`src/rtl/lab4_pkg.sv`:
```
// Shared types and constants for the RC4 key-scheduling datapath.
package lab4_pkg;

  typedef enum logic [3:0] {
    IDLE,
    READ_I,
    WAIT_I,
    READ_J,
    WAIT_J,
    WRITE_I,
    WRITE_J,
    NEXT,
    DONE
  } ksa_state_t;

  localparam int S_MEM_DEPTH = 256;
  localparam int KEY_BYTES   = 3;

endpackage

```
`src/rtl/ksa_key_byte_sel.sv`:
```
// Picks the key byte for the current i mod 3 phase.
// Byte 0 is the most significant byte of the key.
module ksa_key_byte_sel
  import lab4_pkg::*;
#(
  parameter int KEY_WIDTH = 24
) (
  input  logic [KEY_WIDTH-1:0] i_key,
  input  logic [1:0]           i_sel,
  output logic [7:0]           o_byte
);

  always_comb begin
    o_byte = i_key[7:0];
    unique case (i_sel)
      2'd0:    o_byte = i_key[23:16];
      2'd1:    o_byte = i_key[15:8];
      default: o_byte = i_key[7:0];
    endcase
  end

endmodule

```
`src/rtl/ksa_shuffle.sv`:
```
// RC4 key-scheduling engine: permutes the S-memory in place
// using j = j + S[i] + key[i mod 3] and a swap of S[i], S[j].
module ksa_shuffle
  import lab4_pkg::*;
#(
  parameter int KEY_WIDTH  = 24,
  parameter int ADDR_WIDTH = 8
) (
  input  logic                  clk,
  input  logic                  reset,
  input  logic                  start,
  input  logic [KEY_WIDTH-1:0]  secret_key,
  input  logic [7:0]            q,
  output logic [ADDR_WIDTH-1:0] address,
  output logic [7:0]            data,
  output logic                  written_enable,
  output logic                  busy,
  output logic                  finish
);

  ksa_state_t            r_state;
  ksa_state_t            w_next;
  logic [ADDR_WIDTH-1:0] r_i;
  logic [ADDR_WIDTH-1:0] r_j;
  logic [7:0]            r_si;
  logic [7:0]            r_sj;
  logic [1:0]            r_kc;
  logic [7:0]            w_kbyte;
  logic [ADDR_WIDTH-1:0] w_j_next;
  logic                  w_last;

  ksa_key_byte_sel #(
    .KEY_WIDTH(KEY_WIDTH)
  ) u_sel (
    .i_key  (secret_key),
    .i_sel  (r_kc),
    .o_byte (w_kbyte)
  );

  assign w_j_next = r_j + ADDR_WIDTH'(q)
                  + ADDR_WIDTH'(w_kbyte);
  assign w_last   = (r_i == '1);

  always_comb begin
    w_next         = r_state;
    address        = '0;
    data           = '0;
    written_enable = 1'b0;
    busy           = 1'b0;
    finish         = 1'b0;
    unique case (r_state)
      IDLE: begin
        if (start) w_next = READ_I;
      end
      READ_I: begin
        busy    = 1'b1;
        address = r_i;
        w_next  = WAIT_I;
      end
      WAIT_I: begin
        busy   = 1'b1;
        w_next = READ_J;
      end
      READ_J: begin
        busy    = 1'b1;
        address = r_j;
        w_next  = WAIT_J;
      end
      WAIT_J: begin
        busy   = 1'b1;
        w_next = WRITE_I;
      end
      WRITE_I: begin
        busy           = 1'b1;
        address        = r_i;
        data           = r_sj;
        written_enable = 1'b1;
        w_next         = WRITE_J;
      end
      // Issued last so S[i] survives when i == j.
      WRITE_J: begin
        busy           = 1'b1;
        address        = r_j;
        data           = r_si;
        written_enable = 1'b1;
        w_next         = NEXT;
      end
      NEXT: begin
        busy   = 1'b1;
        w_next = w_last ? DONE : READ_I;
      end
      DONE: begin
        finish = 1'b1;
        w_next = IDLE;
      end
      default: w_next = IDLE;
    endcase
  end

  always_ff @(posedge clk or negedge reset) begin
    if (!reset) begin
      r_state <= IDLE;
      r_i     <= '0;
      r_j     <= '0;
      r_si    <= '0;
      r_sj    <= '0;
      r_kc    <= '0;
    end else begin
      r_state <= w_next;
      if (r_state == IDLE && start) begin
        r_i  <= '0;
        r_j  <= '0;
        r_kc <= '0;
      end
      if (r_state == WAIT_I) begin
        r_si <= q;
        r_j  <= w_j_next;
      end
      if (r_state == WAIT_J) r_sj <= q;
      if (r_state == NEXT && !w_last) begin
        r_i  <= r_i + 1'b1;
        r_kc <= (r_kc == 2'd2) ? 2'd0 : r_kc + 2'd1;
      end
    end
  end

endmodule

```
`config.mk`:
```
export PLATFORM = asap7
export DESIGN_NAME = ksa_shuffle
export DESIGN_NICKNAME = d
export VERILOG_FILES = /design/src/rtl/lab4_pkg.sv /design/src/rtl/ksa_key_byte_sel.sv /design/src/rtl/ksa_shuffle.sv
export SDC_FILE = /design/constraint.sdc
export NUM_CORES = 1
export LEC_CHECK = 0
export ABC_AREA = 1
export BUFFER_PORTS_ARGS = -buffer_cell BUFx2_ASAP7_75t_R
export CAP_MARGIN = 10
export CORE_UTILIZATION = 50
export CORNER = WC
export CTS_CLUSTER_SIZE = 8
export DETAILED_ROUTE_END_ITERATION = 16
export GPL_TIMING_DRIVEN = 0
export MAX_ROUTING_LAYER = M5
export PLACE_DENSITY = 0.71
export SYNTH_ARGS = -nofsm -noshare
export SYNTH_HDL_FRONTEND = slang
export SYNTH_HIERARCHICAL = 1
export SYNTH_MINIMUM_KEEP_SIZE = 0
export SYNTH_SLANG_ARGS = --single-unit
```
`constraint.sdc`:
```
# times in ps, capacitances in fF
create_clock -name clk -period 735 [get_ports clk]
set_input_delay 147 -clock clk [delete_from_list [all_inputs] [get_ports clk]]
set_output_delay 147 -clock clk [all_outputs]
set_load 5 [all_outputs]
```
======== After elaboration in Yosys (flattened, before gate mapping) ========
Index checks and enable logic that the tools add are counted.
storage, ports and cells
  flip-flop bits (word level) ............. 38
  bits of input ports ..................... 35
  output and inout bits ................... 19
  logic and storage cells ................. 48
operators by class
  add/subtract/negate cells ............... 4
  equality and inequality tests ........... 12
  mux-type cells .......................... 15
  reduce and logical (&&, ||, !) cells .... 11
operators by type and width
  operator               count
  $pmux W8 S2            3
  $pmux W4 S8            1
  $mux W8                3
  $add A8 B8 Y8          2
  $eq A4 B3 Y1 const B   4
  $add A8 B1 Y8 const B  1
  $eq A4 B2 Y1 const B   2
  $eq A8 B8 Y1 const B   1
  $mux W4                2
  $reduce_or A7 Y1       1
  $mux W2                3
  $reduce_or A2 Y1       3
  $eq A4 B1 Y1 const B   1
  $eq A4 B4 Y1 const B   1
  $logic_not A4 Y1       1
  $reduce_bool A2 Y1     2
  $mux W1                3
  $add A2 B1 Y2 const B  1
  $eq A2 B1 Y1 const B   1
  $eq A2 B2 Y1 const B   1
  $logic_and A1 B1 Y1    2
  $logic_not A2 Y1       1
  $ne A2 B2 Y1 const B   1
  $logic_not A1 Y1       1

======== Logic depth before layout (Yosys ltp) ========
Gate-level depths: netlist (run 1).
  word-level depth ........................ 4
  mapped depth ............................ 14
  gate-level depth less buffers ........... 14

======== Hierarchy ========
The synthesis (run 1) kept the hierarchy.
modules (own cells, without submodules)
  module            instances  cells an instance  area an instance (µm²)  sequential area each (µm²)
  ksa_shuffle       1          276                37.514                  14.405
  ksa_key_byte_sel  1          36                 3.980                   0.000

======== Least setup slack after synthesis (run 1) ========
Ideal clock, no wire load.
  kind .................................... register to register
  start ................................... register r_kc[1]
  end ..................................... register r_j[7]
  library setup time ...................... 37.1 ps
  arrival ................................. 601.4 ps
  required time ........................... 697.9 ps
  slack ................................... 96.5 ps
  cell stages (with the launch flop) ...... 15
  path buffers ............................ 1
  clock period less this slack ............ 638.5 ps
  cell sequence ........................... DFFASRHQNx1 > INVx1 > BUFx6f > NOR2x2 > NAND2x1 > NAND2x2 > INVx1 > FAx1 > NAND2x1 > FAx1 > NAND3x1 > NOR2x1 > OAI21x1 > NAND2x1 > OAI21x1
between the ends
  word-level cells in the longest chain between the ends .. 4
  elaborated cells between the ends (all ways) .. 5
  classes of those cells .................. add/sub: 1; eq/ne: 1; mux: 2; reduce/logical: 1
RTL lines
  what                                              line                    source
  from (decl)                                       ksa_shuffle.sv:27       logic [1:0] r_kc;
  from (signal assigned)                            ksa_shuffle.sv:122      r_kc <= (r_kc == 2'd2) ? 2'd0 : r_kc + 2'd1;
  $eq A2 B1 Y1 or $logic_not A2 Y1 (tied branches)  ksa_key_byte_sel.sv:15  unique case (i_sel)
  $pmux W8 S2 *                                     ksa_key_byte_sel.sv:15
  net w_kbyte[1]                                    ksa_shuffle.sv:28       logic [7:0] w_kbyte;
  $add A8 B8 Y8 *                                   ksa_shuffle.sv:41       + ADDR_WIDTH'(w_kbyte);
  $mux W8 *                                         ksa_shuffle.sv:115      if (r_state == WAIT_I) begin
  to (signal assigned)                              ksa_shuffle.sv:117      r_j <= w_j_next;
  to (decl)                                         ksa_shuffle.sv:24       logic [ADDR_WIDTH-1:0] r_j;
The timed path passes the listed nets; every way through them passes the cells marked *.
A chain may end at the register's enable or synchronous reset.

======== Worst setup path in the final report (run 1) ========
  start ................................... register r_kc[0]
  end ..................................... register r_j[5]
The elaborated chain is that of the path after synthesis.

==> results of run 1 <==
## worst max-delay path, delay by kind of cell, from the launching register on
family                   cells  cell delay, ps
AO/OA/AOI/OAI                2              51
XOR/XNOR                     1              58
adder cells (fa/ha/maj)      2             222
buffers and inverters        2              90
flip-flops                   1             110
AND/OR/NAND/NOR              4             127
## sequential cells by signal, indices dropped and copies added (netlist names)
register,count
r_i,8
r_j,8
r_kc,2
r_si,8
r_sj,8
r_state,4
## final cells by class
class	count	area [um^2]
tie cells	38	1.66
fillers	475	31.1
repair buffers	53	3.86
flip-flops and latches	38	14.4
clock inverters	1	0.0729
inverters	60	2.70
well taps	66	1.92
multi-input cells	197	22.9
clock buffers	7	0.773
plain buffers	16	1.44
## per-layer routing
layer	routed length, um	GRT usage, %	vias to the layer above
M1	-	-	1117
M2	271	17.2	1538
M3	369	15.9	147
M4	57	2.07	34
M5	22	1.91	0
M6	0	-	0
M7	0	-	-
## stage by stage
step | hold slack, ps | std cells | util (%) | setup WS [ps] | power (mW)
floorplan | 79.4 | 349 | - | 96.5 | 0.342
global placement | 81.3 | 468 | 60.5 | 61.9 | 0.374
detailed placement | 83.2 | 468 | 60.5 | 48.7 | 0.377
CTS | 81.6 | 476 | 61.5 | 42.9 | 0.408
global route | 84.3 | 476 | 61.5 | 15.7 | 0.423
finish | 80.6 | 476 | 61.5 | 46.7 | 0.405
## cell usage after synthesis, types with 4 or more instances
library cell,count
AND2x2_ASAP7_75t_R,15
AO21x1_ASAP7_75t_R,20
AO22x1_ASAP7_75t_R,13
AO32x1_ASAP7_75t_R,9
AOI21x1_ASAP7_75t_R,13
BUFx2_ASAP7_75t_R,9
BUFx3_ASAP7_75t_R,4
DFFASRHQNx1_ASAP7_75t_R,38
FAx1_ASAP7_75t_R,8
INVx1_ASAP7_75t_R,56
NAND2x1_ASAP7_75t_R,24
NAND2x2_ASAP7_75t_R,12
NAND3x1_ASAP7_75t_R,5
NOR2x1_ASAP7_75t_R,29
NOR2x2_ASAP7_75t_R,4
OA21x2_ASAP7_75t_R,4
OAI21x1_ASAP7_75t_R,13
XOR2x2_ASAP7_75t_R,9
## worst max-delay path by stage
stage	slack (ps)	to	cells past startpoint
finish	47	r_j[5]$_DFFE_PN0P_	11
detailed placement	49	r_j[5]$_DFFE_PN0P_	11
global route	16	r_j[7]$_DFFE_PN0P_	14
floorplan	97	r_j[7]$_DFFE_PN0P_	14
global placement	62	r_j[5]$_DFFE_PN0P_	11
CTS	43	r_j[7]$_DFFE_PN0P_	14
## cell families after synthesis
group	after synthesis	synth area share, %
adder cells (fa/ha/maj)	9	4.25
AO/OA/AOI/OAI	73	19.5
flip-flops	38	34.7
buffers and inverters	76	9.98
XOR/XNOR	12	4.64
other	1	0.105
AND/OR/NAND/NOR	103	26.8
## power groups by stage
| stage | Clock [mW] | Combinational [mW] | Sequential (mW) |
|---|---|---|---|
| 3_3_place_gp | 0 | 0.283 | 0.0919 |
| 3_5_place_dp | 0 | 0.285 | 0.0921 |
| 4_1_cts | 0.0317 | 0.286 | 0.0907 |
| 2_1_floorplan | 0 | 0.251 | 0.0907 |
| 6_report | 0.0312 | 0.283 | 0.0906 |
| 5_1_grt | 0.0330 | 0.298 | 0.0919 |
==> impl_summary.log, run 1 <==
[metrics] power share of the clock group: 7.7%
[metrics] final routed wirelength across all metal layers: 720 um
[metrics] start point of the worst hold path: r_i[3]$_DFFE_PN0P_
[metrics] Endpoint, Worst Hold: r_i[3]$_DFFE_PN0P_
[metrics] total placed instance area: 48.9 um^2
[metrics] io pins: 54
[metrics] number of resized instances in the post-cts repair step: 0
[metrics] WL per Instance: 1.51 um
[metrics] Tmin final: 688 ps
[metrics] Final Hold Fails: 0
[metrics] Post-Syn Area: 41.5 um^2
[metrics] asr flop ratio synth: 100%
[metrics] reported net switching power: 187 uW
[metrics] worst setup slack for register-to-register paths: 47 ps
[metrics] yosys synthesis warning count: 33
[metrics] clock input transition at the sequential cells of the worst setup and hold paths: 55 ps
[metrics] violation count after the first detailed-route iteration: 64
[metrics] Vias per Instance: 5.96
[metrics] gp weighted congestion: 0.551
[metrics] combined global-route utilization of all metal layers: 9.97%
[metrics] startpoint of the most critical setup path: r_kc[0]$_DFFE_PN0P_
[metrics] number of cells on the worst hold path: 1
[metrics] area share of the leading cell type in the synthesized netlist: 34.7%
[metrics] count of buffers inserted at the top-level ports: 53
[metrics] unrepaired setup endpoints after global routing: no
[metrics] DRC Markers: 0
[metrics] half-perimeter wire length after placement: 599 um
[metrics] VDD IR-drop max: 0.00225 V
[metrics] Clock Root Buffer: BUFx2_ASAP7_75t_R
[metrics] power density normalized to cell area: 8140 nW/um^2
[metrics] total number of H-tree levels: 2
[metrics] Worst Setup End Kind: register
[metrics] Switching Share: 46.3%
[metrics] Final Skew: 8.91 ps
[metrics] number of nets in the finished design: 452
[metrics] critical-path maximum fanout: 8
[metrics] count of different cell masters after synthesis: 33
[metrics] critical path cell sequence: INVx1, INVx1, NOR2x2, AOI21x1, NAND2x2, FAx1, FAx1, NAND3x1, NAND2x1, XNOR2x2, OAI22x1
[metrics] worst endpoint data arrival time: 738 ps
[metrics] maximum clock frequency: 1.45 GHz
[metrics] status: finished clean
[metrics] number of antenna diodes: 0
[metrics] fin. max-slew vios: 0
[metrics] number of antenna-violating nets in the routed design: 0
[metrics] global route overflow: 0
[metrics] Die Wd: 11.1 um
[metrics] Avg Synthesized Cell Area: 0.133 um^2
[metrics] Die Y: 11.1 um
[metrics] final setup violation count: 0
[metrics] number of clock sinks: 38
[metrics] Core ar.: 80.8 um^2
[metrics] number of standard-cell rows in the floorplan: 33
[metrics] vias after detailed routing: 2836
[metrics] Worst Setup Path Type: register to register
[metrics] Layout Area Growth over Synthesis: 19.9%
[metrics] number of global-route vias before repair: 2725
[metrics] number of optimization iterations in the first detailed-route pass: 2
[metrics] slew at the pin with the worst max-slew slack: 256 ps
[metrics] Worst R2R Start: r_kc[0]$_DFFE_PN0P_
[metrics] crit path max-delay cell type: FAx1_ASAP7_75t_R
[metrics] required time at the endpoint of the critical path: 785 ps
[metrics] share of power burned in registers: 22.4%
[metrics] initial core utilization: 51.3%
[metrics] insertion delay of the later-clocked pin in the worst-skew pair: 81 ps
[metrics] Total Neg Setup Slack: 0 ps
[metrics] proportion of synthesized chip area in sequential cells: 34.7%
[metrics] biggest cell delay along the critical path: 131 ps
[metrics] endpoint of the worst-slack reg-to-reg timing path: r_j[5]$_DFFE_PN0P_
[metrics] Max clock buf depth: 2
[metrics] top cells by area, synth: DFFASRHQNx1_ASAP7_75t_R, NOR2x1_ASAP7_75t_R, INVx1_ASAP7_75t_R
[metrics] Min-Delay Path Class: register to register
[metrics] number of buffers added to fix hold violations after cts: 0
[metrics] number of max-capacitance violations reported: 0
[metrics] largest net degree at the start of global routing: 39
[metrics] kind of launch point of the worst setup path: register
[metrics] r2r worst-path depth: 11
[metrics] final instance area: 49.7 um^2
[metrics] number of storage elements in the synthesis netlist: 38
[metrics] cts bufs inserted: 5
[metrics] final critical-path share of the clock period: 93.6%
[metrics] full die area: 123 um^2
[metrics] postcts setup bufs: 0
[metrics] cell type with the highest aggregate area in the netlist: DFFASRHQNx1_ASAP7_75t_R
[metrics] clock tree from TritonCTS: done
[metrics] Logic pwr share: 69.9%
[metrics] first-pass GRT wire length: 1220 um
[metrics] LEAKAGE: 481 nW
[metrics] Rel. slew slack: 20.0%
[metrics] most used cells in the layout excluding fill and tap cells: BUFx2_ASAP7_75t_R, INVx1_ASAP7_75t_R, DFFASRHQNx1_ASAP7_75t_R, TIEHIx1_ASAP7_75t_R, NOR2x1_ASAP7_75t_R
[metrics] Cells after Synth: 312
[metrics] fraction of final layout cells sized beyond drive strength 1: 33.2%
[metrics] main flop type after synthesis: DFFASRHQNx1_ASAP7_75t_R
[metrics] Internal Dissipation: 217 uW
[metrics] most common library cell in the layout ignoring fill and taps: BUFx2_ASAP7_75t_R
Power figures use the tool's default switching activity.
==> run 2, diff against run 1 <==
clock period = 690 ps   (was 735 ps; I/O delays follow)
==> impl_summary.log, run 2 (synthesis gave the netlist of run 1 again) <==
[metrics] kind of launch point of the worst setup path: register
[metrics] Internal Dissipation: 234 uW
[metrics] first-pass GRT wire length: 1220 um
[metrics] Final Skew: 7.87 ps
[metrics] Switching Share: 46.2%
[metrics] number of antenna-violating nets in the routed design: 0
[metrics] half-perimeter wire length after placement: 599 um
[metrics] start point of the worst hold path: r_i[3]$_DFFE_PN0P_
[metrics] share of power burned in registers: 22.1%
[metrics] number of optimization iterations in the first detailed-route pass: 3
[metrics] final routed wirelength across all metal layers: 720 um
[metrics] total power consumption of the routed design: 435 uW
[metrics] fin. max-slew vios: 0
[metrics] unrepaired setup endpoints after global routing: yes
[metrics] Final Hold Fails: 0
[metrics] DRC Markers: 0
[metrics] clock input transition at the sequential cells of the worst setup and hold paths: 55 ps
[metrics] io pins: 54
[metrics] Worst R2R Start: r_kc[0]$_DFFE_PN0P_
[metrics] startpoint of the most critical setup path: r_kc[0]$_DFFE_PN0P_
[metrics] initial core utilization: 51.3%
[metrics] cts bufs inserted: 5
[metrics] global route overflow: 0
[metrics] gp weighted congestion: 0.551
[metrics] Tmin final: 673 ps
[metrics] Core ar.: 80.8 um^2
[metrics] Clock Root Buffer: BUFx2_ASAP7_75t_R
[metrics] Rel. slew slack: 20.4%
[metrics] reported net switching power: 201 uW
[metrics] largest net degree at the start of global routing: 39
[metrics] critical-path maximum fanout: 8
[metrics] final critical-path share of the clock period: 97.5%
[metrics] Worst Setup Path Type: register to register
[metrics] WL per Instance: 1.50 um
[metrics] combined global-route utilization of all metal layers: 9.96%
[metrics] Die Wd: 11.1 um
[metrics] worst endpoint data arrival time: 723 ps
[metrics] maximum clock frequency: 1.49 GHz
[metrics] number of nets in the finished design: 455
[metrics] full die area: 123 um^2
[metrics] number of max-capacitance violations reported: 0
[metrics] total number of H-tree levels: 2
[metrics] fraction of final layout cells sized beyond drive strength 1: 33.9%
[metrics] required time at the endpoint of the critical path: 740 ps
[metrics] Logic pwr share: 70.3%
[metrics] Worst Setup End Kind: register
[metrics] count of buffers inserted at the top-level ports: 53
[metrics] number of clock sinks: 38
[metrics] Layout Area Growth over Synthesis: 20.4%
[metrics] VDD IR-drop max: 0.00241 V
[metrics] violation count after the first detailed-route iteration: 54
[metrics] final setup violation count: 0
[metrics] vias after detailed routing: 2841
[metrics] clock tree from TritonCTS: done
[metrics] power share of the clock group: 7.6%
[metrics] Die Y: 11.1 um
[metrics] insertion delay of the later-clocked pin in the worst-skew pair: 80 ps
[metrics] LEAKAGE: 485 nW
[metrics] most common library cell in the layout ignoring fill and taps: BUFx2_ASAP7_75t_R
[metrics] WHS: 80.7 ps
[metrics] Min-Delay Path Class: register to register
[metrics] Total Neg Setup Slack: 0 ps
[metrics] Max clock buf depth: 2
[metrics] number of global-route vias before repair: 2725
[metrics] slew at the pin with the worst max-slew slack: 255 ps
[metrics] power density normalized to cell area: 8700 nW/um^2
[metrics] number of standard-cell rows in the floorplan: 33
[metrics] most used cells in the layout excluding fill and tap cells: BUFx2_ASAP7_75t_R, INVx1_ASAP7_75t_R, DFFASRHQNx1_ASAP7_75t_R, TIEHIx1_ASAP7_75t_R, NOR2x1_ASAP7_75t_R
[metrics] Vias per Instance: 5.93
[metrics] status: finished clean
[metrics] number of antenna diodes: 0
-- run 2: cell types whose count changed in the layout (fill, tap and decap cells not counted) --
| cell | before | now |
|---|---|---|
| BUFx2_ASAP7_75t_R | 67 | 70 |
| INVx1_ASAP7_75t_R | 56 | 55 |
| INVx2_ASAP7_75t_R | 3 | 4 |
-- run 2: what timing repair did --
action	in CTS	in global routing
gates cloned	0	0
resized for setup	1	0
setup buffers	1	2
pin swaps	1	3
endpoints found under the setup margin	2	1
hold buffers	0	0
-- run 2: power by group through the flow --
stage               Combinational, mW  Sequential (mW)  Clock, mW
global placement                0.301           0.0979          0
detailed placement              0.304           0.0981          0
global route                    0.321           0.0975     0.0352
floorplan                       0.268           0.0966          0
finish                          0.306           0.0962     0.0331
CTS                             0.305           0.0963     0.0337
-- run 2: through the flow --
stage	util (%)	instance area [um^2]	std cells	setup slack [ps]
finish	61.8	50.0	479	17.2
global route	61.8	50.0	479	-3.50
CTS	61.7	49.8	477	17.1
detailed placement	60.5	48.9	468	3.73
global placement	60.5	48.9	468	16.9
floorplan	-	43.1	349	51.5
-- run 2: path summary, 6_finish.rpt --
kind | endpoint | slack, ps | cells past startpoint
setup reg to reg | r_j[5]$_DFFE_PN0P_ | 17 | 11
hold reg to reg | r_i[3]$_DFFE_PN0P_ | 81 | 1
max in group asynchronous | r_i[5]$_DFFE_PN0P_ | 529 | 1
setup / recovery | r_j[5]$_DFFE_PN0P_ | 17 | 11
hold / removal | r_i[3]$_DFFE_PN0P_ | 81 | 1
min in group asynchronous | r_si[0]$_DFFE_PN0P_ | 101 | 1
-- run 2: area by class of cell --
| type | count | area [um^2] |
|---|---|---|
| plain buffers | 16 | 1.44 |
| clock buffers | 7 | 0.773 |
| clock inverters | 1 | 0.0729 |
| fillers | 475 | 30.9 |
| inverters | 60 | 2.71 |
| multi-input cells | 197 | 22.9 |
| flip-flops and latches | 38 | 14.4 |
| well taps | 66 | 1.92 |
| tie cells | 38 | 1.66 |
| repair buffers | 56 | 4.08 |
-- run 2: layer usage --
layer / global-route usage (%) / vias up / wire length (um)
M7: - / - / 0
M2: 17.1 / 1538 / 271
M6: - / 0 / 0
M3: 15.9 / 147 / 369
M5: 1.91 / 0 / 21
M4: 2.07 / 33 / 57
M1: - / 1123 / -
-- run 2: critical path, stage by stage, from the launching register on --
cell                     delay, ps
DFFASRHQNx1_ASAP7_75t_R        115
INVx2_ASAP7_75t_R               37
INVx1_ASAP7_75t_R               29
NOR2x2_ASAP7_75t_R              42
AOI21x1_ASAP7_75t_R             30
NAND2x2_ASAP7_75t_R             22
FAx1_ASAP7_75t_R               131
FAx1_ASAP7_75t_R                92
NAND3x1_ASAP7_75t_R             38
NAND2x1_ASAP7_75t_R             28
XNOR2x2_ASAP7_75t_R             58
OAI22x1_ASAP7_75t_R             20
==> run 3, diff against run 2 <==
ABC_AREA = default   (was 1)
PLACE_DENSITY = 0.72   (was 0.71)
==> impl_summary.log, run 3 <==
[metrics] status: finished clean
[metrics] kind of launch point of the worst setup path: register
[metrics] Final Skew: 8.12 ps
[metrics] count of buffers inserted at the top-level ports: 53
[metrics] global route overflow: 0
[metrics] Finished Layout Cells: 454
[metrics] worst endpoint data arrival time: 716 ps
[metrics] Avg Synthesized Cell Area: 0.136 um^2
[metrics] final critical-path share of the clock period: 95.8%
[metrics] WL per Instance: 1.68 um
[metrics] number of antenna diodes: 0
[metrics] Die Wd: 10.9 um
[metrics] number of nets in the finished design: 432
[metrics] power density normalized to cell area: 8400 nW/um^2
[metrics] yosys synthesis warning count: 33
[metrics] maximum clock frequency: 1.51 GHz
[metrics] Min-Delay Path Class: input port to register
[metrics] r2r worst-path depth: 13
[metrics] final setup violation count: 0
[metrics] most common library cell in the layout ignoring fill and taps: BUFx2_ASAP7_75t_R
[metrics] number of clock sinks: 38
[metrics] WHS: 81.9 ps
[metrics] VDD IR-drop max: 0.00228 V
[metrics] utilization after layout: 62.6%
[metrics] Worst Setup End Kind: register
[metrics] top cells by area, synth: DFFASRHQNx1_ASAP7_75t_R, AO21x1_ASAP7_75t_R, OAI22x1_ASAP7_75t_R
[metrics] slew at the pin with the worst max-slew slack: 264 ps
[metrics] count of different cell masters after synthesis: 34
[metrics] critical-path maximum fanout: 8
[metrics] clock tree from TritonCTS: done
[metrics] Post-Syn Area: 39.2 um^2
[metrics] leading cell types by count after synthesis: DFFASRHQNx1_ASAP7_75t_R, AO21x1_ASAP7_75t_R, INVx1_ASAP7_75t_R, AND2x2_ASAP7_75t_R, NOR2x1_ASAP7_75t_R
[metrics] number of buffers added to fix hold violations after cts: 0
[metrics] worst path buffer plus inverter count: 4
[metrics] Final Hold Fails: 0
[metrics] first-pass GRT wire length: 1260 um
[metrics] required time at the endpoint of the critical path: 745 ps
[metrics] Worst Setup Path Type: register to register
[metrics] storage element area: 14.4 um^2
[metrics] full die area: 118 um^2
[metrics] cts bufs inserted: 5
[metrics] # placed instances: 443
[metrics] start point of the worst hold path: q[1]
[metrics] number of standard-cell rows in the floorplan: 32
[metrics] gp weighted congestion: 0.579
[metrics] number of cells on the worst hold path: 2
[metrics] final routed wirelength across all metal layers: 764 um
[metrics] LEAKAGE: 476 nW
[metrics] Layout Area Growth over Synthesis: 21.5%
[metrics] asr flop ratio synth: 100%
[metrics] Tmin final: 661 ps
[metrics] Multi-input gate area: 21.9 um^2
[metrics] combined global-route utilization of all metal layers: 10.4%
[metrics] endpoint of the worst-slack reg-to-reg timing path: r_j[7]$_DFFE_PN0P_
[metrics] Endpoint, Worst Hold: r_si[1]$_DFFE_PN0P_
[metrics] Rel. slew slack: 17.4%
[metrics] fin. max-slew vios: 0
[metrics] number of inserted filler cells in the final layout: 452
[metrics] largest net degree at the start of global routing: 39
[metrics] Die Y: 10.9 um
[metrics] number of cells on the critical path: 13
[metrics] crit path max-delay cell type: DFFASRHQNx1_ASAP7_75t_R
[metrics] DRC Markers: 0
[metrics] worst setup slack for register-to-register paths: 29 ps
[metrics] unrepaired setup endpoints after global routing: no
[metrics] number of global-route vias before repair: 2818
[metrics] biggest cell delay along the critical path: 123 ps
[metrics] vias after detailed routing: 2872
[metrics] Worst R2R Start: r_kc[0]$_DFFE_PN0P_
[metrics] insertion delay of the later-clocked pin in the worst-skew pair: 81 ps
[metrics] Core ar.: 76.0 um^2
[metrics] most common cell in the synthesized netlist: DFFASRHQNx1_ASAP7_75t_R
[metrics] critical path cell sequence: INVx3, INVx2, AO21x1, AO21x2, INVx1, FAx1, AND2x2, INVx1, FAx1, MAJx2, AO221x1, AND4x1, OR3x1
[metrics] number of antenna-violating nets in the routed design: 0
[metrics] cell type with the highest aggregate area in the netlist: DFFASRHQNx1_ASAP7_75t_R
[metrics] clock input transition at the sequential cells of the worst setup and hold paths: 57 ps
[metrics] proportion of synthesized chip area in sequential cells: 36.8%
[metrics] Cells after Synth: 289
[metrics] total power consumption of the routed design: 400 uW
[metrics] cell family with the largest share of critical-path delay: adder cells
[metrics] Vias per Instance: 6.33
[metrics] initial core utilization: 51.5%
[metrics] Clock Root Buffer: BUFx2_ASAP7_75t_R
[metrics] io pins: 54
[metrics] main flop type after synthesis: DFFASRHQNx1_ASAP7_75t_R
[metrics] most used cells in the layout excluding fill and tap cells: BUFx2_ASAP7_75t_R, DFFASRHQNx1_ASAP7_75t_R, TIEHIx1_ASAP7_75t_R
[metrics] number of storage elements in the synthesis netlist: 38
[metrics] fraction of final layout cells sized beyond drive strength 1: 36.2%
[metrics] half-perimeter wire length after placement: 592 um
[metrics] total number of H-tree levels: 2
[metrics] violation count after the first detailed-route iteration: 45
[metrics] Total Neg Setup Slack: 0 ps
[metrics] number of optimization iterations in the first detailed-route pass: 4
[metrics] number of max-capacitance violations reported: 0
[metrics] area share of the leading cell type in the synthesized netlist: 36.8%
[metrics] Max clock buf depth: 2
-- run 3: worst register-to-register path, stage by stage, from the launching register on --
cell and delay [ps]:
DFFASRHQNx1_ASAP7_75t_R 123, INVx3_ASAP7_75t_R 31, INVx2_ASAP7_75t_R 28, AO21x1_ASAP7_75t_R 38, AO21x2_ASAP7_75t_R 36, INVx1_ASAP7_75t_R 20, FAx1_ASAP7_75t_R 79, AND2x2_ASAP7_75t_R 47
INVx1_ASAP7_75t_R 21, FAx1_ASAP7_75t_R 46, MAJx2_ASAP7_75t_R 54, AO221x1_ASAP7_75t_R 45, AND4x1_ASAP7_75t_R 47, OR3x1_ASAP7_75t_R 24
-- run 3: timing repair --
action,in CTS,in global routing
gates resized for setup,2,2
setup buffers,0,2
setup endpoints to repair,2,2
pin swaps,0,1
gates cloned,0,1
-- run 3: metrics by stage --
| stage | cell area (um^2) | setup slack (ps) |
|---|---|---|
| 3_5_place_dp | 46.5 | -3.27 |
| 6_report | 47.6 | 29.1 |
| 2_1_floorplan | 40.8 | 44.7 |
| 4_1_cts | 47.4 | 12.2 |
| 5_1_grt | 47.6 | 2.18 |
| 3_3_place_gp | 46.5 | 3.21 |
-- run 3: area by class of cell --
type	instances	area share, %
Buffer	15	2.63
Clock buffer	7	1.56
Clock inverter	1	0.184
Inverter	36	3.46
Multi-Input combinational cell	199	46.0
Sequential cell	38	30.3
Tap cell	64	3.92
Tie cell	38	3.49
Timing Repair Buffer	55	8.42
Timing Repair inverter	1	0.0919
-- run 3: worst max path at each step --
| stage | start | end | slack, ps |
|---|---|---|---|
| final | r_kc[0]$_DFFE_PN0P_ | r_j[7]$_DFFE_PN0P_ | 29 |
| after global routing | r_kc[0]$_DFFE_PN0P_ | r_j[7]$_DFFE_PN0P_ | 2 |
| after CTS | r_kc[1]$_DFFE_PN0P_ | r_j[7]$_DFFE_PN0P_ | 12 |
| after detailed placement | r_kc[0]$_DFFE_PN0P_ | r_j[7]$_DFFE_PN0P_ | -3 |
| after global placement | r_kc[0]$_DFFE_PN0P_ | r_j[7]$_DFFE_PN0P_ | 3 |
| after floorplan | r_kc[0]$_DFFE_PN0P_ | r_j[7]$_DFFE_PN0P_ | 45 |
-- run 3: kinds of logic after synthesis --
group           after synthesis  synth area share [%]
compound gates               84                  23.6
flops                        38                  36.8
xor+xnor                     13                  5.32
buf+inv                      51                  7.26
fa+ha+maj                    12                  5.51
other cells                   1                 0.112
simple gates                 90                  21.4
-- run 3: where the power goes --
part	switching (mW)	internal, mW	leakage [nW]	total, mW
logic	0.138	0.133	379	0.271
clock network	0.0177	0.0150	13.7	0.0327
registers	0.0213	0.0752	82.7	0.0965
-- run 3: routing by layer --
layer / wire, um / track usage [%]
M2: 306 / 18.0
M3: 379 / 16.9
M4: 56 / 1.84
M7: 0 / -
M5: 22 / 2.26
M6: 0 / -
